**config.mk**
```make
export PLATFORM = ihp-sg13g2
export DESIGN_NAME = umi_burst_to_sb_flat
export DESIGN_NICKNAME = d
export VERILOG_FILES = /design/src/rtl/umi_burst_to_sb_if.sv /design/src/rtl/umi_burst_to_sb.sv /design/src/flat_wrapper.sv
export SDC_FILE = /design/constraint.sdc
export NUM_CORES = 1
export LEC_CHECK = 0
export BUFFER_PORTS_ARGS = -buffer_cell sg13g2_buf_2
export CORE_AREA = 18 18 425 428
export DETAILED_ROUTE_END_ITERATION = 10
export DIE_AREA = 0 0 443 446
export MAX_ROUTING_LAYER = Metal4
export PLACE_DENSITY = 0.48
export SYNTH_ARGS = -nofsm -noshare
export SYNTH_HDL_FRONTEND = slang
export SYNTH_SLANG_ARGS = --single-unit
```
**constraint.sdc**
```tcl
create_clock -name clk -period 3 [get_ports clk]
set_clock_uncertainty 0.2 [all_clocks]
set_input_delay 0.15 -clock clk [delete_from_list [all_inputs] [get_ports clk]]
set_output_delay 0.15 -clock clk [all_outputs]
set_load 0.02 [all_outputs]
```
**src/rtl/umi_burst_to_sb_if.sv**
```systemverilog
// Bundle of UMI input channels and the switchboard output word for umi_burst_to_sb.
// The slave modport is the packer; the master modport is whatever feeds and drains it.
interface umi_burst_to_sb_if #(
    parameter int unsigned NCH = 2,
    parameter int unsigned DW  = 256,
    parameter int unsigned AW  = 64,
    parameter int unsigned CW  = 32
);
    localparam int unsigned CHW = (NCH > 1) ? $clog2(NCH) : 1;
    localparam int unsigned SBW = DW + 2 * AW + CW;

    logic [NCH-1:0]    umi_in_valid;
    logic [NCH-1:0]    umi_in_ready;
    logic [NCH-1:0]    umi_in_last;
    logic [NCH*CW-1:0] umi_in_cmd;
    logic [NCH*AW-1:0] umi_in_dstaddr;
    logic [NCH*AW-1:0] umi_in_srcaddr;
    logic [NCH*DW-1:0] umi_in_data;

    logic              sb_valid;
    logic              sb_ready;
    logic [SBW-1:0]    sb_data;
    logic [31:0]       sb_dest;
    logic              sb_last;
    logic [CHW-1:0]    sb_chan;
    logic              burst_err;

    modport master (
        output umi_in_valid,
        input  umi_in_ready,
        output umi_in_last,
        output umi_in_cmd,
        output umi_in_dstaddr,
        output umi_in_srcaddr,
        output umi_in_data,
        input  sb_valid,
        output sb_ready,
        input  sb_data,
        input  sb_dest,
        input  sb_last,
        input  sb_chan,
        input  burst_err
    );

    modport slave (
        input  umi_in_valid,
        output umi_in_ready,
        input  umi_in_last,
        input  umi_in_cmd,
        input  umi_in_dstaddr,
        input  umi_in_srcaddr,
        input  umi_in_data,
        output sb_valid,
        input  sb_ready,
        output sb_data,
        output sb_dest,
        output sb_last,
        output sb_chan,
        output burst_err
    );
endinterface

```
**src/rtl/umi_burst_to_sb.sv**
```systemverilog
// Round-robin, burst-locking packer from NCH UMI channels into one registered
// switchboard word stream; bursts longer than MAXBEATS are cut and flagged.
module umi_burst_to_sb #(
    parameter int unsigned NCH      = 2,
    parameter int unsigned DW       = 256,
    parameter int unsigned AW       = 64,
    parameter int unsigned CW       = 32,
    parameter int unsigned DEST_LSB = 40,
    parameter int unsigned DEST_W   = 16,
    parameter int unsigned MAXBEATS = 256
) (
    input  logic              clk,
    input  logic              nreset,
    umi_burst_to_sb_if.slave  bus
);
    localparam int unsigned CHW  = (NCH > 1) ? $clog2(NCH) : 1;
    localparam int unsigned SBW  = DW + 2 * AW + CW;
    localparam int unsigned CNTW = $clog2(MAXBEATS + 1);

    typedef enum logic {
        ST_IDLE,
        ST_BURST
    } state_t;

    state_t          state_q;
    logic [CHW-1:0]  ptr_q;
    logic [CHW-1:0]  lock_q;
    logic [CNTW-1:0] cnt_q;

    logic            sb_valid_q;
    logic [SBW-1:0]  sb_data_q;
    logic [31:0]     sb_dest_q;
    logic            sb_last_q;
    logic [CHW-1:0]  sb_chan_q;
    logic            burst_err_q;

    logic            can_load_d;
    logic [CHW-1:0]  grant_d;
    logic            grant_vld_d;
    logic [CHW:0]    scan_d;
    logic [NCH-1:0]  ready_d;
    logic            acc_d;
    logic            beat_last_d;
    logic            forced_d;
    logic            end_d;
    logic [CNTW-1:0] cnt_d;
    logic [CHW-1:0]  ptr_nxt_d;
    logic [CW-1:0]   cmd_d;
    logic [AW-1:0]   dst_d;
    logic [AW-1:0]   src_d;
    logic [DW-1:0]   data_d;
    logic [31:0]     dest_d;

    assign can_load_d = !sb_valid_q || bus.sb_ready;

    // Idle search starts at the pointer and wraps; a burst pins the grant to the locked channel.
    always_comb begin
        grant_d     = lock_q;
        grant_vld_d = 1'b0;
        scan_d      = '0;
        if (state_q == ST_BURST) begin
            grant_vld_d = 1'b1;
        end else begin
            for (int unsigned k = 0; k < NCH; k++) begin
                scan_d = {1'b0, ptr_q} + (CHW+1)'(k);
                if (scan_d >= (CHW+1)'(NCH)) begin
                    scan_d = scan_d - (CHW+1)'(NCH);
                end
                if (!grant_vld_d && bus.umi_in_valid[scan_d[CHW-1:0]]) begin
                    grant_d     = scan_d[CHW-1:0];
                    grant_vld_d = 1'b1;
                end
            end
        end
    end

    always_comb begin
        ready_d = '0;
        if (nreset && grant_vld_d && can_load_d) begin
            ready_d[grant_d] = 1'b1;
        end
    end

    always_comb begin
        cmd_d       = bus.umi_in_cmd[grant_d*CW +: CW];
        dst_d       = bus.umi_in_dstaddr[grant_d*AW +: AW];
        src_d       = bus.umi_in_srcaddr[grant_d*AW +: AW];
        data_d      = bus.umi_in_data[grant_d*DW +: DW];
        beat_last_d = bus.umi_in_last[grant_d];
        acc_d       = ready_d[grant_d] && bus.umi_in_valid[grant_d];
        cnt_d       = (state_q == ST_IDLE) ? CNTW'(1) : cnt_q + CNTW'(1);
        forced_d    = !beat_last_d && (cnt_d == CNTW'(MAXBEATS));
        end_d       = beat_last_d || forced_d;
        ptr_nxt_d   = (grant_d == CHW'(NCH - 1)) ? '0 : grant_d + CHW'(1);
        dest_d                = '0;
        dest_d[DEST_W-1:0]    = dst_d[DEST_LSB +: DEST_W];
    end

    always_ff @(posedge clk or negedge nreset) begin
        if (!nreset) begin
            state_q     <= ST_IDLE;
            ptr_q       <= '0;
            lock_q      <= '0;
            cnt_q       <= '0;
            sb_valid_q  <= 1'b0;
            sb_data_q   <= '0;
            sb_dest_q   <= '0;
            sb_last_q   <= 1'b0;
            sb_chan_q   <= '0;
            burst_err_q <= 1'b0;
        end else begin
            burst_err_q <= 1'b0;
            if (acc_d) begin
                sb_valid_q  <= 1'b1;
                sb_data_q   <= {data_d, src_d, dst_d, cmd_d};
                sb_last_q   <= end_d;
                sb_chan_q   <= grant_d;
                burst_err_q <= forced_d;
                cnt_q       <= cnt_d;
                if (state_q == ST_IDLE) begin
                    sb_dest_q <= dest_d;
                end
                if (end_d) begin
                    state_q <= ST_IDLE;
                    ptr_q   <= ptr_nxt_d;
                end else begin
                    state_q <= ST_BURST;
                    lock_q  <= grant_d;
                end
            end else if (bus.sb_ready) begin
                sb_valid_q <= 1'b0;
            end
        end
    end

    assign bus.umi_in_ready = ready_d;
    assign bus.sb_valid     = sb_valid_q;
    assign bus.sb_data      = sb_data_q;
    assign bus.sb_dest      = sb_dest_q;
    assign bus.sb_last      = sb_last_q;
    assign bus.sb_chan      = sb_chan_q;
    assign bus.burst_err    = burst_err_q;
endmodule

```
**src/flat_wrapper.sv**
```systemverilog
// flat-port wrapper written by rule: the top's interface ports become plain ports
module umi_burst_to_sb_flat 
#(
    parameter int unsigned NCH      = 2,
    parameter int unsigned DW       = 256,
    parameter int unsigned AW       = 64,
    parameter int unsigned CW       = 32,
    parameter int unsigned DEST_LSB = 40,
    parameter int unsigned DEST_W   = 16,
    parameter int unsigned MAXBEATS = 256
)
  (clk, nreset, bus_umi_in_valid, bus_umi_in_ready, bus_umi_in_last, bus_umi_in_cmd, bus_umi_in_dstaddr, bus_umi_in_srcaddr, bus_umi_in_data, bus_sb_valid, bus_sb_ready, bus_sb_data, bus_sb_dest, bus_sb_last, bus_sb_chan, bus_burst_err);
  umi_burst_to_sb_if #(.NCH(NCH), .DW(DW), .AW(AW), .CW(CW)) bus_i ();
  input  logic clk;
  input  logic nreset;
  input wire logic [$bits(bus_i.umi_in_valid)-1:0] bus_umi_in_valid;
  output wire logic [$bits(bus_i.umi_in_ready)-1:0] bus_umi_in_ready;
  input wire logic [$bits(bus_i.umi_in_last)-1:0] bus_umi_in_last;
  input wire logic [$bits(bus_i.umi_in_cmd)-1:0] bus_umi_in_cmd;
  input wire logic [$bits(bus_i.umi_in_dstaddr)-1:0] bus_umi_in_dstaddr;
  input wire logic [$bits(bus_i.umi_in_srcaddr)-1:0] bus_umi_in_srcaddr;
  input wire logic [$bits(bus_i.umi_in_data)-1:0] bus_umi_in_data;
  output wire logic [$bits(bus_i.sb_valid)-1:0] bus_sb_valid;
  input wire logic [$bits(bus_i.sb_ready)-1:0] bus_sb_ready;
  output wire logic [$bits(bus_i.sb_data)-1:0] bus_sb_data;
  output wire logic [$bits(bus_i.sb_dest)-1:0] bus_sb_dest;
  output wire logic [$bits(bus_i.sb_last)-1:0] bus_sb_last;
  output wire logic [$bits(bus_i.sb_chan)-1:0] bus_sb_chan;
  output wire logic [$bits(bus_i.burst_err)-1:0] bus_burst_err;
  assign bus_i.umi_in_valid = bus_umi_in_valid;
  assign bus_umi_in_ready = bus_i.umi_in_ready;
  assign bus_i.umi_in_last = bus_umi_in_last;
  assign bus_i.umi_in_cmd = bus_umi_in_cmd;
  assign bus_i.umi_in_dstaddr = bus_umi_in_dstaddr;
  assign bus_i.umi_in_srcaddr = bus_umi_in_srcaddr;
  assign bus_i.umi_in_data = bus_umi_in_data;
  assign bus_sb_valid = bus_i.sb_valid;
  assign bus_i.sb_ready = bus_sb_ready;
  assign bus_sb_data = bus_i.sb_data;
  assign bus_sb_dest = bus_i.sb_dest;
  assign bus_sb_last = bus_i.sb_last;
  assign bus_sb_chan = bus_i.sb_chan;
  assign bus_burst_err = bus_i.burst_err;
  umi_burst_to_sb #(.NCH(NCH), .DW(DW), .AW(AW), .CW(CW), .DEST_LSB(DEST_LSB), .DEST_W(DEST_W), .MAXBEATS(MAXBEATS)) u_core (.clk(clk), .nreset(nreset), .bus(bus_i));
endmodule
```
**ihp-sg13g2_excerpts/config.mk**
```make
# From ihp-sg13g2/config.mk (excerpt)
# The design's config.mk overrides what is set with ?=.
export DONT_USE_CELLS += \
sg13g2_lgcp_1 \
sg13g2_sighold \
sg13g2_slgcp_1 \
sg13g2_dfrbp_2
export IO_PLACER_V ?= Metal2
export IO_PLACER_H ?= Metal3
export CORE_MARGIN ?= 17.5
export PLACE_DENSITY ?= 0.65
export MIN_ROUTING_LAYER    ?= Metal2
export MAX_ROUTING_LAYER    ?= Metal5
```
**ihp-sg13g2_excerpts/tech.lef**
```lef
# From ihp-sg13g2/lef/sg13g2_tech.lef (excerpt)
LAYER Metal1
  TYPE ROUTING ;
  DIRECTION HORIZONTAL ;
  PITCH 0.42 ;
  WIDTH 0.16 ;
END Metal1
LAYER Metal2
  TYPE ROUTING ;
  DIRECTION VERTICAL ;
  PITCH 0.48 ;
  WIDTH 0.20 ;
END Metal2
LAYER Metal3
  TYPE ROUTING ;
  DIRECTION HORIZONTAL ;
  PITCH 0.42 ;
  WIDTH 0.20 ;
END Metal3
LAYER Metal4
  TYPE ROUTING ;
  DIRECTION VERTICAL ;
  PITCH 0.48 ;
  WIDTH 0.20 ;
END Metal4
LAYER Metal5
  TYPE ROUTING ;
  DIRECTION HORIZONTAL ;
  PITCH 0.42 ;
  WIDTH 0.20 ;
END Metal5
# From ihp-sg13g2/lef/sg13g2_stdcell.lef (excerpt)
SITE CoreSite
  CLASS CORE ;
  SIZE 0.48 BY 3.78 ;
END CoreSite
```
**ihp-sg13g2_excerpts/setRC.tcl**
```tcl
# From ihp-sg13g2/setRC.tcl (excerpt)
# Resistance in kohm and capacitance in pF, per um of wire. Final timing uses extracted values instead.
set_layer_rc -layer Metal2 -resistance 2.53519E-03 -capacitance 1.69121E-04
set_layer_rc -layer Metal3 -resistance 1.54329E-03 -capacitance 1.82832E-04
set_layer_rc -layer Metal4 -resistance 6.31424E-04 -capacitance 1.66454E-04
set_layer_rc -layer Metal5 -resistance 6.84051E-04 -capacitance 8.57431E-05
set_wire_rc -signal -resistance 2.07259E-03 -capacitance 1.73072E-04
set_wire_rc -clock -resistance 2.48603E-03 -capacitance 1.44812E-04
```
**ihp-sg13g2_excerpts/cells.lib**
```liberty
/* Parts of the Liberty data used for synthesis and timing (excerpt, values as in the source).
   Cells: for some kinds of gate, the type with the most instances after synthesis of run 1. It also
   covers part of the worst setup path after layout of run 1. Some of that path's arcs have their
   delay table, with only the index points near the path's slews and loads. Of an arc's conditions,
   only those that set its delay on the path are kept. Other cells, attributes and tables are
   omitted. */
/* ihp-sg13g2/lib/sg13g2_stdcell_typ_1p20V_25C.lib */
library (sg13g2_stdcell_typ_1p20V_25C) {
  delay_model : table_lookup;
  capacitive_load_unit (1,pf);
  leakage_power_unit : "1pW";
  time_unit : "1ns";
  voltage_unit : "1V";
  nom_temperature : 25;
  nom_voltage : 1.2;
  operating_conditions (sg13g2_stdcell_typ_1p20V_25C) {
    process : 1;
    temperature : 25;
    voltage : 1.2;
  }
  lu_table_template (TIMING_DELAY_7x7ds1) {
    variable_1 : input_net_transition;
    variable_2 : total_output_net_capacitance;
  }
  cell (sg13g2_a22oi_1) {
    area : 10.8486;
    pin (Y) {
      direction : "output";
      function : "!((A1*A2)+(B1*B2))";
      timing () {
        related_pin : "B2";
        timing_sense : negative_unate;
        timing_type : combinational;
        when : "(A1 * !A2)";
        cell_rise (TIMING_DELAY_7x7ds1) {
          index_1 ("0.0186, 0.0966, 0.174");
          index_2 ("0.001, 0.0234");
          values ( \
            "0.0488768, 0.181292", \
            "0.0767183, 0.216653", \
            "0.0944001, 0.250369" \
          );
        }
      }
    }
    pin (A1) {
      direction : "input";
      capacitance : 0.00310361;
    }
    pin (A2) {
      direction : "input";
      capacitance : 0.00309569;
    }
    pin (B1) {
      direction : "input";
      capacitance : 0.00303787;
    }
    pin (B2) {
      direction : "input";
      capacitance : 0.00301539;
    }
  }
  cell (sg13g2_buf_1) {
    area : 7.2576;
    pin (X) {
      direction : "output";
      function : "A";
      timing () {
        related_pin : "A";
        timing_sense : positive_unate;
        timing_type : combinational;
        cell_rise (TIMING_DELAY_7x7ds1) {
          index_1 ("0.0186, 0.0966, 0.174, 0.3294");
          index_2 ("0.001, 0.0234, 0.039, 0.0648, 0.108");
          values ( \
            "0.0497009, 0.115315, 0.158891, 0.230819, 0.350969", \
            "0.0829743, 0.149228, 0.192875, 0.26469, 0.385024", \
            "0.103788, 0.170779, 0.214343, 0.286279, 0.406452", \
            "0.132908, 0.202704, 0.246186, 0.317797, 0.437829" \
          );
        }
      }
    }
    pin (A) {
      direction : "input";
      capacitance : 0.00226339;
    }
  }
  cell (sg13g2_buf_2) {
    area : 9.072;
    cell_leakage_power : 181.545;
    pin (X) {
      direction : "output";
      function : "A";
      timing () {
        related_pin : "A";
        timing_sense : positive_unate;
        timing_type : combinational;
        cell_rise (TIMING_DELAY_7x7ds1) {
          index_1 ("0.0186, 0.0966");
          index_2 ("0.001, 0.0468");
          values ( \
            "0.0560683, 0.126202", \
            "0.0935084, 0.164723" \
          );
        }
      }
    }
    pin (A) {
      direction : "input";
      capacitance : 0.00261926;
    }
  }
  cell (sg13g2_dfrbpq_1) {
    area : 48.9888;
    cell_leakage_power : 510.516;
    pin (Q) {
      direction : "output";
      function : "IQ";
    }
    pin (CLK) {
      direction : "input";
      capacitance : 0.00276968;
    }
    pin (D) {
      direction : "input";
      capacitance : 0.00141962;
    }
    pin (RESET_B) {
      direction : "input";
      capacitance : 0.00508666;
    }
    ff (IQ,IQN) {
      clear : "RESET_B'";
      clocked_on : "CLK";
      next_state : "D";
    }
  }
  cell (sg13g2_mux2_1) {
    area : 18.144;
    cell_leakage_power : 246.339;
    pin (X) {
      direction : "output";
      function : "(!S*A0)+(S*A1)";
      timing () {
        related_pin : "A1";
        timing_sense : positive_unate;
        timing_type : combinational;
        cell_fall (TIMING_DELAY_7x7ds1) {
          index_1 ("0.0186, 0.0966");
          index_2 ("0.001, 0.0234");
          values ( \
            "0.0969935, 0.171768", \
            "0.128675, 0.204437" \
          );
        }
      }
    }
    pin (A0) {
      direction : "input";
      capacitance : 0.00278055;
    }
    pin (A1) {
      direction : "input";
      capacitance : 0.00288461;
    }
    pin (S) {
      direction : "input";
      capacitance : 0.00505031;
    }
  }
  cell (sg13g2_nand2_1) {
    area : 7.2576;
    cell_leakage_power : 81.2456;
    pin (Y) {
      direction : "output";
      function : "!(A*B)";
    }
    pin (A) {
      direction : "input";
      capacitance : 0.00288593;
    }
    pin (B) {
      direction : "input";
      capacitance : 0.00297812;
    }
  }
  cell (sg13g2_nand2b_1) {
    area : 9.072;
    pin (Y) {
      direction : "output";
      function : "!(!A_N*B)";
      timing () {
        related_pin : "B";
        timing_sense : negative_unate;
        timing_type : combinational;
        cell_fall (TIMING_DELAY_7x7ds1) {
          index_1 ("0.0966, 0.174");
          index_2 ("0.001, 0.0234");
          values ( \
            "0.0611691, 0.167966", \
            "0.0754259, 0.198831" \
          );
        }
      }
    }
    pin (A_N) {
      direction : "input";
      capacitance : 0.00224218;
    }
    pin (B) {
      direction : "input";
      capacitance : 0.00302537;
    }
  }
  cell (sg13g2_nor3_1) {
    area : 9.072;
    cell_leakage_power : 95.0841;
    pin (Y) {
      direction : "output";
      function : "!(A+B+C)";
    }
    pin (A) {
      direction : "input";
      capacitance : 0.00301098;
    }
    pin (B) {
      direction : "input";
      capacitance : 0.00302226;
    }
    pin (C) {
      direction : "input";
      capacitance : 0.00289876;
    }
  }
}
```
# Word level (Yosys, flattened, before mapping)
# Index checks and enable logic that the tools add are counted.
# word_totals
latchBits	0
mem_count	0
ramBits	0
register_bits	448
inputBits	839
mem_bits_ro	0
# op_classes
mul	0
div	0
n_bitwise	2
eq_ne	1
shifts	4
n_lt_le_gt_ge	6
reduce_logical	15
add_sub_neg	5
muxes	30
# op_table
operator	n
$shiftx A512 B10 Y256	1
$shiftx A128 B8 Y64	2
$shiftx A64 B7 Y32	1
$mux W1	27
$add A9 B1 Y9 const B	1
$eq A9 B9 Y1 const B	1
$mux W9	1
$logic_and A1 B1 Y1	6
$lt A1 B2 Y1 const B	3
$reduce_and A2 Y1	3
$logic_not A1 Y1	3
$add A1 B1 Y2 const B	1
$ge A1 B2 Y1 const B	1
$ge A2 B2 Y1 const B	1
$logic_or A1 B1 Y1	2
$mux W2	1
$not A1 Y1	2
$reduce_bool A2 Y1	1
$sub A1 B1 Y1 const B	2
$add A1 B1 Y1 const B	1
$demux W1 S1	1
$ge A1 B1 Y1 const B	1

# Depth between registers and ports, before layout
# Gate-level depths: netlist of run 1.
# logic_depth
ltp_word	20
mapped_depth	10

# Least setup slack after synthesis of run 1
# No wires, ideal clock.
# synth_path
kind	register -> register
startpoint	register u_core.lock_q
endpoint	register u_core.sb_data_q[176], in the netlist u_core.bus.sb_data[176]
n_path_buf	5
arrival_ns	1.108
setup_ns	0.118
stages_incl_launch_ff	10
path_slack_ns	1.574
path_cell_list	dfrbpq_1 -> mux2_2 -> or2_1 -> buf_8 -> and2_1 -> buf_4 -> buf_16 -> buf_16 -> buf_16 -> mux2_1
# synth_between
elab_chain_len	11
# synth_rtl
element	line_no	source
start: declaration	umi_burst_to_sb.sv:27	logic [CHW-1:0] lock_q;
start signal: assignment	umi_burst_to_sb.sv:128	lock_q <= grant_d;
$mux W1 (2 in a row)	umi_burst_to_sb.sv:69	if (!grant_vld_d && bus.umi_in_valid[scan_d[CHW-1:0]]) begin
$mux W1 (*)	umi_burst_to_sb.sv:61	if (state_q == ST_BURST) begin
parallel branches: the longest is 8 deep, another holds $shiftx A512 B10 Y256	n/a	
end signal: assignment	umi_burst_to_sb.sv:115	sb_data_q <= {data_d, src_d, dst_d, cmd_d};
end: declaration	umi_burst_to_sb.sv:31	logic [SBW-1:0] sb_data_q;
# Mark *: on every way between the ends. The select of a mux whose other input is x is not followed.
# A chain may end at the register's enable or synchronous reset.

# Final worst setup path of run 1
# layout_path
startpoint	input bus_umi_in_valid[0]
endpoint	register u_core.sb_data_q[252], in the netlist u_core.bus.sb_data[252]
# layout_between
elab_chain_len	16
# layout_rtl
element	line_no	source
start: declaration	flat_wrapper.sv:16	input wire logic [$bits(bus_i.umi_in_valid)-1:0] bus_umi_in_valid;
parallel branches: the longest is 16 deep, another holds $shiftx A512 B10 Y256	n/a	
# Parallel ways; which one is timed is not known. The select of a mux whose other input is x is not followed.

# The excerpt's cells in the synthesized netlist of run 1
# synth_cell_usage
lib_cell	n	area_um2
mux2_1	852	15458.7
dfrbpq_1	448	21947.0
buf_2	36	326.6
buf_1	25	181.4
nand2_1	15	108.9
nor3_1	12	108.9
nand2b_1	7	63.5
a22oi_1	3	32.5
types not in the excerpt (21)	138	2685.3
all cells	1536	40912.8

# Slew, load and delay along the final worst setup path of run 1
# Loads are pin plus wire capacitance. Wire resistance can move a delay away from a plain table lookup.
# layout_path_start
kind	input -> register
port_arrival_ns	0.1500
# layout_path_arcs
lib_cell	pins	edge_in_out	wire_delay_in_ns	in_slew_ns	load_cap_pF	cell_delay_ns	out_arrival_ns
dlygate4sd3_1	A->X	rise->rise	0.0002	0.0004	0.0122	0.3744	0.5246
buf_2	A->X	rise->rise	0.0003	0.0683	0.0180	0.1060	0.6309
buf_1	A->X	rise->rise	0.0002	0.0480	0.0238	0.1291	0.7603
nand2b_1	B->Y	rise->fall	0.0002	0.1032	0.0042	0.0780	0.8385
a22oi_1	B2->Y	fall->rise	0.0000	0.0462	0.0094	0.1091	0.9476
buf_8	A->X	rise->rise	0.0001	0.1155	0.1070	0.1402	1.0878
buf_4	A->X	rise->rise	0.0043	0.0678	0.0602	0.1444	1.2365
buf_2	A->X	rise->rise	0.0018	0.0753	0.0348	0.1354	1.3738
buf_1	A->X	rise->rise	0.0004	0.0805	0.0447	0.2015	1.5756
buf_1	A->X	rise->rise	0.0006	0.1871	0.0484	0.2428	1.8191
mux2_1	S->X	rise->fall	0.0005	0.2021	0.0045	0.2092	2.0288
dlygate4sd3_1	A->X	fall->fall	0.0000	0.0386	0.0057	0.3864	2.4152
mux2_1	A1->X	fall->fall	0.0001	0.0443	0.0027	0.1130	2.5282
# layout_capture
arrival_ns	2.5283
required_time_ns	2.9777
path_slack_ns	0.4494

==> qor.yml, run 1 <==
drive_gt1_share_pct: 35.5
worstSetupPathType: "input pin to flop"
globalplace.congestion: 0.832
finalSetupTns_ns: 0
rr_endpoint: "u_core.bus.sb_data[252]"
min_path_type: "flop to flop"
die_w_um: 443
setup_viol_count_final: 0
status: "finished with violations"
nWellTaps: 0
cts_num_sinks: 448
row_count: 108
grt_max_degree: 9
drv_fanout: 1
final_util_pct: 41.4
fill_cells: 9763
drtAntennaViolNets: 0
cts_buffer_depth: 3
core_mm2: 0.166
r2r_cells: 10
ys_ff_latch: 448
cap_violations: 0
io_pins: 1293
postCtsSetupBuffers: 0
drt-total-wl_um: 160000
overflow: 0
die-area_mm2: 0.198
clk_latency_ns: 0.30
final_cells: 3851
worst_slack_ns: 0.449
areaGrowthSynthToFinish_pct: 67.8
cts-resized-gates: 0
post-route-period-util_pct: 85.0
startpoint: "bus_umi_in_valid[0]"
grt_pass1_vias: 22400
grt_pass1_wl_um: 208000
synth_area_mm2: 0.0409
worstSetupEndpointType: "flop"
power.total_mw: 31.3
seqCellArea_mm2: 0.0219
peakVddDrop_v: 0.0124
detailedPlace.worstSlack_ns: 0.575
p_leak_nw: 6780
crit-reg2reg-launch: "u_core.state_q"
grtUsagemetal4_pct: 0.0828
power_density_mw_per_mm2: 456
multi_input_area_mm2: 0.0164
yosysSeqAreaShare_pct: 53.6
grt_use_metal3_pct: 15.8
relSlewSlack_pct: 82.2
hold_violations: 0
clkSlewWorstSetupHoldPaths_ns: 0.02
required_ns: 2.98
dp_hpwl_um: 132000
cp_max_fo: 7
dr.pass1.iters: 5
rsz0062_at_grt: "no"
arrival_ns: 2.53
grt-busiest-layer: "Metal2"
post_drt_wl_per_cell_um: 41.6
dp.cells: 2939
regToRegSetupSlack_ns: 0.63
yosys_warnings: 1
crit_end: "u_core.bus.sb_data[252]"
fmax_mhz: 392
drv_slew: 0
metal2_usage_pct: 23.5
drt-vias-per-instance: 5.45
violations: "max-fanout violations"
grt_usage_pct: 13.4
drt_iter0_drc: 1117
synthCells: 1536
cts_root_buf: "buf_16"
vias: 21000
port_buffers: 1276
cts.htree.levels: 3
antenna_found_initial: 5
tightest_slew_ns: 0.445
drc: 0
critPathLaunchType: "input pin"
cts_buffers: 65
start_util_pct: 24.7
nets: 4683
avgSynthCellArea_um2: 26.6
cts_tree: "done"
synth_cell_type_count: 29
cts_hold_buf: 602
fp.dieH_um: 446
period_needed_ns: 2.55
synthesized netlist by cell type:
library cell	instances	area share, %
mux2_1	852	38
dfrbpq_1	448	54
buf_2	36	0.80
buf_8	27	1.6
buf_1	25	0.44
buf_16	24	2.7
buf_4	21	0.75
nand2_1	15	0.27
nor3_1	12	0.27
inv_1	9	0.12
nand3_1	9	0.20
nand2b_1	7	0.16
a21o_1	6	0.19
nand4_1	6	0.16
o21ai_1	5	0.11
a21oi_1	4	0.089
and2_1	4	0.089
nor2_1	4	0.071
or3_1	4	0.12
a22oi_1	3	0.080
nor2b_1	3	0.067
nor4_1	3	0.080
a221oi_1	2	0.071
or2_1	2	0.044
and3_1	1	0.031
mux2_2	1	0.049
nor3_2	1	0.040
nor4_2	1	0.053
tielo	1	0.018
worst min-delay path by stage:
stage,startpoint,endpoint,slack [ns],depth (start not counted)
floorplan,nreset,u_core.bus.burst_err,0.05,0
global placement,u_core.bus.sb_chan,u_core.bus.sb_chan,0.09,2
detailed placement,u_core.bus.sb_chan,u_core.bus.sb_chan,0.10,2
CTS,bus_umi_in_cmd[10],u_core.bus.sb_data[10],-0.11,3
global route,u_core.bus.sb_last,u_core.bus.sb_last,0.12,2
finish,u_core.bus.sb_last,u_core.bus.sb_last,0.11,2
cells in the final DEF, fill, tap and decap left out, drive strengths merged, types with 3 or more instances in the layout:
cell type,n
antennanp,9
nand3,9
buf,1586
mux2,853
or3,4
inv,9
tielo,16
nand4,6
a22oi,3
and2,4
nor2,4
nand2b,7
nand2,15
nor2b,3
dlygate4sd3,838
a21oi,4
o21ai,5
nor4,4
a21o,6
dfrbpq,448
nor3,13
layer usage:
layer	routed length, um	part of all wire (%)	up-vias
Metal2	85800	54	10100
Metal1	-	-	10500
Metal5	0	0	-
Metal3	71200	44	344
Metal4	3170	2.0	0
cell families (layout without fill, tap and decap cells):
group | Yosys count | in the layout | synth area share (%)
AO/OA/AOI/OAI | 20 | 20 | 0.536
buffers and inverters | 142 | 2433 | 6.32
flip-flops | 448 | 448 | 53.6
multiplexers | 853 | 853 | 37.8
other | 1 | 25 | 0.0177
AND/OR/NAND/NOR | 72 | 72 | 1.65
through the flow:
| step | cell area, um2 | hold slack, ns |
|---|---|---|
| after floorplan | 41000 | 0.0470 |
| after global placement | 52000 | 0.0913 |
| after detailed placement | 52000 | 0.102 |
| after CTS | 64700 | -0.110 |
| after global routing | 68600 | 0.117 |
| final | 68600 | 0.107 |
layout make-up:
class                           count  area share (%)
Antenna cell                        9          0.0714
Clock buffer                       65            4.30
Inverter                            9          0.0714
Multi-Input combinational cell    945            23.9
Sequential cell                   448            32.0
Tie cell                           16           0.169
Timing Repair Buffer             2359            39.6
sequential cells by signal, indices dropped and copies added, names as in the netlist:
| name | cells |
|---|---|
| u_core.bus.burst_err | 1 |
| u_core.bus.sb_chan | 1 |
| u_core.bus.sb_data | 416 |
| u_core.bus.sb_dest | 16 |
| u_core.bus.sb_last | 1 |
| u_core.bus.sb_valid | 1 |
| u_core.cnt_q | 9 |
| u_core.lock_q | 1 |
| u_core.ptr_q | 1 |
| u_core.state_q | 1 |
power by group:
part / internal (mW) / total, mW / switching, mW
logic: 7.34 / 13.1 / 5.75
registers: 12.1 / 13.2 / 1.10
clock network: 3.15 / 4.98 / 1.83
critical path, stage by stage:
cell,delay (ns)
dlygate4sd3_1,0.37
buf_2,0.11
buf_1,0.13
nand2b_1,0.08
a22oi_1,0.11
buf_8,0.14
buf_4,0.14
buf_2,0.14
buf_1,0.20
buf_1,0.24
mux2_1,0.21
dlygate4sd3_1,0.39
mux2_1,0.11
No activity file was read; power rests on OpenSTA's default activity.
==> inputs of run 2 (changes only) <==
- PLACE_DENSITY: 0.48 -> 0.56
==> qor.yml, run 2 (same netlist as run 1, synthesis figures left out) <==
status: "completed"  # was finished with violations
fmax_mhz: 394  # was 392 MHz
final_cells: 3854  # was 3851
areaGrowthSynthToFinish_pct: 67.8  # about the same
drtAntennaViolNets: 0  # unchanged
clkSlewWorstSetupHoldPaths_ns: 0.03  # was 0.02 ns
cts_tree: "done"  # unchanged
post-route-period-util_pct: 84.6  # was 85.0%
cts_root_buf: "buf_16"  # unchanged
grt_usage_pct: 13.7  # was 13.4%
metal2_length_um: 85700  # was 85800 um
clk_latency_ns: 0.30  # about the same
min_path_type: "input pin to flop"  # was flop to flop
peakVddDrop_v: 0.00882  # was 0.0124 V
dp_hpwl_um: 133000  # was 132000 um
cts_buffer_depth: 3  # unchanged
dr.pass1.iters: 5  # unchanged
stdcell_area_mm2: 0.0686  # about the same
core_mm2: 0.166  # unchanged
tightest_slew_ns: 0.476  # was 0.445 ns
cts_buffers: 65  # unchanged
grt_pass1_vias: 22100  # was 22400
arrival_ns: 2.52  # was 2.53 ns
vias: 21200  # was 21000
required_ns: 2.98  # about the same
antenna_found_initial: 15  # was 5
power_density_mw_per_mm2: 454  # was 456 mW/mm2
setup_viol_count_final: 0  # unchanged
cts_num_sinks: 448  # unchanged
grt_max_degree: 9  # unchanged
nets: 4682  # was 4683
fp.dieH_um: 446  # unchanged
post_drt_wl_per_cell_um: 42.7  # was 41.6 um
final_cell_mix: "buf_2 (1289), mux2_1 (852), dlygate4sd3_1 (837)"  # was buf_2 (1291), mux2_1 (852), dlygate4sd3_1 (838)
die_w_um: 443  # unchanged
finalSetupTns_ns: 0  # unchanged
period_needed_ns: 2.54  # was 2.55 ns
drv_slew: 0  # unchanged
rsz0062_at_grt: "no"  # unchanged
regToRegSetupSlack_ns: 0.63  # about the same
worstSetupPathType: "input pin to flop"  # unchanged
cap_violations: 0  # unchanged
die-area_mm2: 0.198  # unchanged
overflow: 0  # unchanged
dp.cells: 2939  # unchanged
drt-vias-per-instance: 5.51  # was 5.45
port_buffers: 1276  # unchanged
globalplace.congestion: 0.845  # was 0.832
drive_gt1_share_pct: 35.5  # about the same
cts.htree.levels: 3  # unchanged
critPathLaunchType: "input pin"  # unchanged
start_util_pct: 24.7  # unchanged
worstSetupEndpointType: "flop"  # unchanged
nWellTaps: 0  # unchanged
hold_violations: 0  # unchanged
p_leak_nw: 6800  # was 6780 nW
cp_max_fo: 8  # was 7
row_count: 108  # unchanged
relSlewSlack_pct: 81.0  # was 82.2%
route.metal4.wl_um: 4910  # was 3170 um
drt-total-wl_um: 164000  # was 160000 um
wl_metal3_um: 73800  # was 71200 um
hold_ws_ns: 0.0502  # was 0.107 ns
placed_cell_area_mm2: 0.0520  # about the same
drc: 0  # unchanged
layout_commonest_cell: "buf_2"  # unchanged
io_pins: 1293  # unchanged
power.total_mw: 31.2  # was 31.3 mW
drv_fanout: 0  # was 1
grt_pass1_wl_um: 211000  # was 208000 um
drt_iter0_drc: 1308  # was 1117
largest_reg_flops: 416  # unchanged
run 2: cell count changes in the layout (fill, tap and decap cells not counted), sizes merged:
| cell | previous run | this run |
|---|---|---|
| dlygate4sd3 | 838 | 837 |
| antennanp | 9 | 13 |
run 2: final timing paths:
check / start / to / depth (start not counted)
setup / recovery: bus_umi_in_valid[0] / u_core.bus.sb_data[266] / 12
max in group asynchronous: nreset / u_core.bus.sb_data[146] / 7
hold / removal: bus_umi_in_cmd[56] / u_core.bus.sb_data[24] / 3
min in group asynchronous: nreset / u_core.bus.sb_data[69] / 2
hold reg to reg: u_core.bus.sb_last / u_core.bus.sb_last / 2
setup reg to reg: u_core.state_q / u_core.bus.sb_data[266] / 9
run 2: per-stage QoR:
step,util [%],worst slack (ns)
after floorplan,-,1.57
after global placement,31.3,0.816
after detailed placement,31.3,0.628
after CTS,39.0,0.572
after global routing,41.4,0.395
final,41.4,0.462
run 2: final cells by class:
cell class	count	area [um2]
fill	9651	97300
timing repair buffer	2358	27100
sequential	448	21900
multi-input combinational	945	16400
clock buffer	65	2950
tie	16	116
antenna	13	70.8
inverter	9	49.0
run 2: metal layers:
layer / part of all wire [%] / vias up / GRT usage, %
Metal1: - / 10500 / -
Metal2: 52 / 10200 / 23.6
Metal3: 45 / 507 / 16.5
Metal4: 3.0 / 0 / 0.270
Metal5: 0 / - / -
run 2: where the power goes:
group / internal (mW) / switching [mW]
clock network: 3.15 / 1.81
logic: 7.33 / 5.66
registers: 12.1 / 1.12
total: 22.6 / 8.59
run 2: timing repair:
item / 4_1_cts / 5_1_grt
setup buffers: 0 / 0
gates resized for setup: 0 / 0
hold endpoints to repair: 440 / 133
hold buffers: 603 / 234
run 2: critical path, stage by stage:
cell	delay (ns)
dlygate4sd3_1	0.36
buf_2	0.10
buf_1	0.12
nand2b_1	0.08
a22oi_1	0.16
buf_8	0.15
buf_1	0.16
buf_1	0.24
buf_1	0.29
mux2_1	0.22
dlygate4sd3_1	0.38
mux2_1	0.11
==> inputs of run 3 (changes only) <==
- PLACE_DENSITY: 0.56 -> 0.58
- clock period: 3 -> 2.3 ns (I/O delays scaled with it)
==> qor.yml, run 3 (same netlist as run 1, synthesis figures left out) <==
status: "completed"  # unchanged
port_buffers: 1276  # unchanged
cts_num_sinks: 448  # unchanged
peakVddDrop_v: 0.00831  # was 0.00882 V
regToRegSetupSlack_ns: 0.08  # was 0.63 ns
start_util_pct: 24.7  # unchanged
cap_violations: 0  # unchanged
clk_latency_ns: 0.30  # about the same
drt-total-wl_um: 169000  # was 164000 um
drive_gt1_share_pct: 36.8  # was 35.5%
cp_slowest_stage_delay_ns: 0.39  # was 0.38 ns
critPathLaunchType: "input pin"  # unchanged
row_count: 108  # unchanged
clkSlewWorstSetupHoldPaths_ns: 0.03  # about the same
dr.pass1.iters: 5  # unchanged
hold_violations: 0  # unchanged
antenna_found_initial: 12  # was 15
final_util_pct: 41.8  # was 41.4%
cp_slowest_cell: "dlygate4sd3_1"  # unchanged
final_cell_mix: "buf_2 (1325), mux2_1 (852), dlygate4sd3_1 (842)"  # was buf_2 (1289), mux2_1 (852), dlygate4sd3_1 (837)
drtAntennaViolNets: 0  # unchanged
route.metal4.wl_um: 7310  # was 4910 um
crit_path_frequent_cell: "buf_8"  # was buf_1
post-route-period-util_pct: 98.8
vias: 21800  # was 21200
fill_cells: 9603  # was 9651
overflow: 0  # unchanged
areaGrowthSynthToFinish_pct: 69.7  # was 67.8%
tightest_slew_ns: 0.425  # was 0.476 ns
rr_endpoint: "u_core.bus.sb_data[118]"  # was u_core.bus.sb_data[266]
cts_tree: "done"  # unchanged
die_w_um: 443  # unchanged
nets: 4721  # was 4682
grt_pass1_vias: 22300  # was 22100
period_needed_ns: 2.27
power_density_mw_per_mm2: 592  # was 454 mW/mm2
worstSetupEndpointType: "flop"  # unchanged
cts_root_buf: "buf_16"  # unchanged
post_drt_wl_per_cell_um: 43.4  # was 42.7 um
worstSetupPathType: "input pin to flop"  # unchanged
relSlewSlack_pct: 83.0  # was 81.0%
fmax_mhz: 440
core_mm2: 0.166  # unchanged
die-area_mm2: 0.198  # unchanged
cts.htree.levels: 3  # unchanged
layout_commonest_cell: "buf_2"  # unchanged
largest_reg_flops: 416  # unchanged
min_path_type: "input pin to async pin"  # was input pin to flop
dp_hpwl_um: 134000  # was 133000 um
cts_buffers: 65  # unchanged
drv_slew: 0  # unchanged
setup_viol_count_final: 0  # unchanged
globalplace.congestion: 0.856  # was 0.845
cp_max_fo: 8  # unchanged
metal2_length_um: 91300  # was 85700 um
p_leak_nw: 6780  # was 6800 nW
grt_max_degree: 9  # unchanged
required_ns: 2.28  # was 2.98 ns
grt_pass1_wl_um: 213000  # was 211000 um
drt_iter0_drc: 1415  # was 1308
arrival_ns: 2.25  # was 2.52 ns
nWellTaps: 0  # unchanged
cts_buffer_depth: 3  # unchanged
crit_chain: "dlygate4sd3_1 -> buf_2 -> nor2b_1 -> a22oi_1 -> buf_8 -> buf_16 -> buf_8 -> buf_1 -> buf_8 -> mux2_1 -> mux2_1 -> dlygate4sd3_1"  # was dlygate4sd3_1 -> buf_2 -> buf_1 -> nand2b_1 -> a22oi_1 -> buf_8 -> buf_1 -> buf_1 -> buf_1 -> mux2_1 -> dlygate4sd3_1 -> mux2_1
finalSetupTns_ns: 0  # unchanged
wl_metal3_um: 70300  # was 73800 um
io_pins: 1293  # unchanged
grt_usage_pct: 13.8  # was 13.7%
crit-reg2reg-launch: "u_core.state_q"  # unchanged
fp.dieH_um: 446  # unchanged
drt-vias-per-instance: 5.61  # was 5.51
drv_fanout: 0  # unchanged
r2r_cells: 10  # was 9
drc: 0  # unchanged
## run 3: final cells by class
type                            instances  area [um2]  share of cell area, %
Sequential cell                       448       21900                   31.6
Tie cell                               16         116                  0.167
Clock buffer                           65        2950                   4.25
Multi-Input combinational cell        945       16400                   23.6
Timing Repair Buffer                 2397       27900                   40.2
Inverter                                9        49.0                 0.0706
Antenna cell                            9        49.0                 0.0706
## run 3: what timing repair did
| action | 4_1_cts | 5_1_grt |
|---|---|---|
| setup buffers | 0 | 3 |
| endpoints found under the hold margin | 447 | 157 |
| endpoints found under the setup margin | 0 | 164 |
| resized for setup | 0 | 1 |
| hold buffers | 609 | 233 |
## run 3: worst max path at each step
stage | slack [ns] | start | end
3_3_place_gp | 0.40 | bus_umi_in_valid[0] | u_core.bus.sb_data[188]
4_1_cts | 0.007 | u_core.state_q | u_core.bus.sb_data[125]
5_1_grt | -0.07 | u_core.state_q | u_core.bus.sb_data[118]
2_1_floorplan | 0.87 | u_core.lock_q | u_core.bus.sb_data[176]
3_5_place_dp | 0.15 | bus_umi_in_valid[0] | u_core.bus.sb_data[179]
6_report | 0.03 | bus_umi_in_valid[1] | u_core.bus.sb_data[118]
## run 3: per-stage QoR
stage                     instance area (um2)  power (mW)  hold WS (ns)  worst slack, ns  cells
after detailed placement                52600        31.9        0.0922            0.146   2970
after global placement                  52600        31.9        0.0877            0.400   2963
after CTS                               65500        40.4        -0.202          0.00744   3644
after global routing                    69400        42.6        0.0121          -0.0688   3889
after floorplan                         41000        25.8        0.0120            0.874   1551
final                                   69400        41.1        0.0370           0.0283   3889
## run 3: worst max-delay path, delay by kind of cell
| kind | cells | cell delay [ns] |
|---|---|---|
| simple gates | 1 | 0.08 |
| compound gates | 1 | 0.18 |
| buf+inv | 8 | 1.52 |
| mux | 2 | 0.34 |
## run 3: routing by layer
| metal | track usage, % | share of wire, % |
|---|---|---|
| Metal5 | - | 0 |
| Metal4 | 0.879 | 4.3 |
| Metal3 | 15.6 | 42 |
| Metal2 | 24.5 | 54 |
## run 3: power breakdown
part / internal (mW) / switching (mW) / total (mW)
registers: 15.8 / 1.53 / 17.3
logic: 9.66 / 7.58 / 17.2
clock network: 4.11 / 2.37 / 6.48
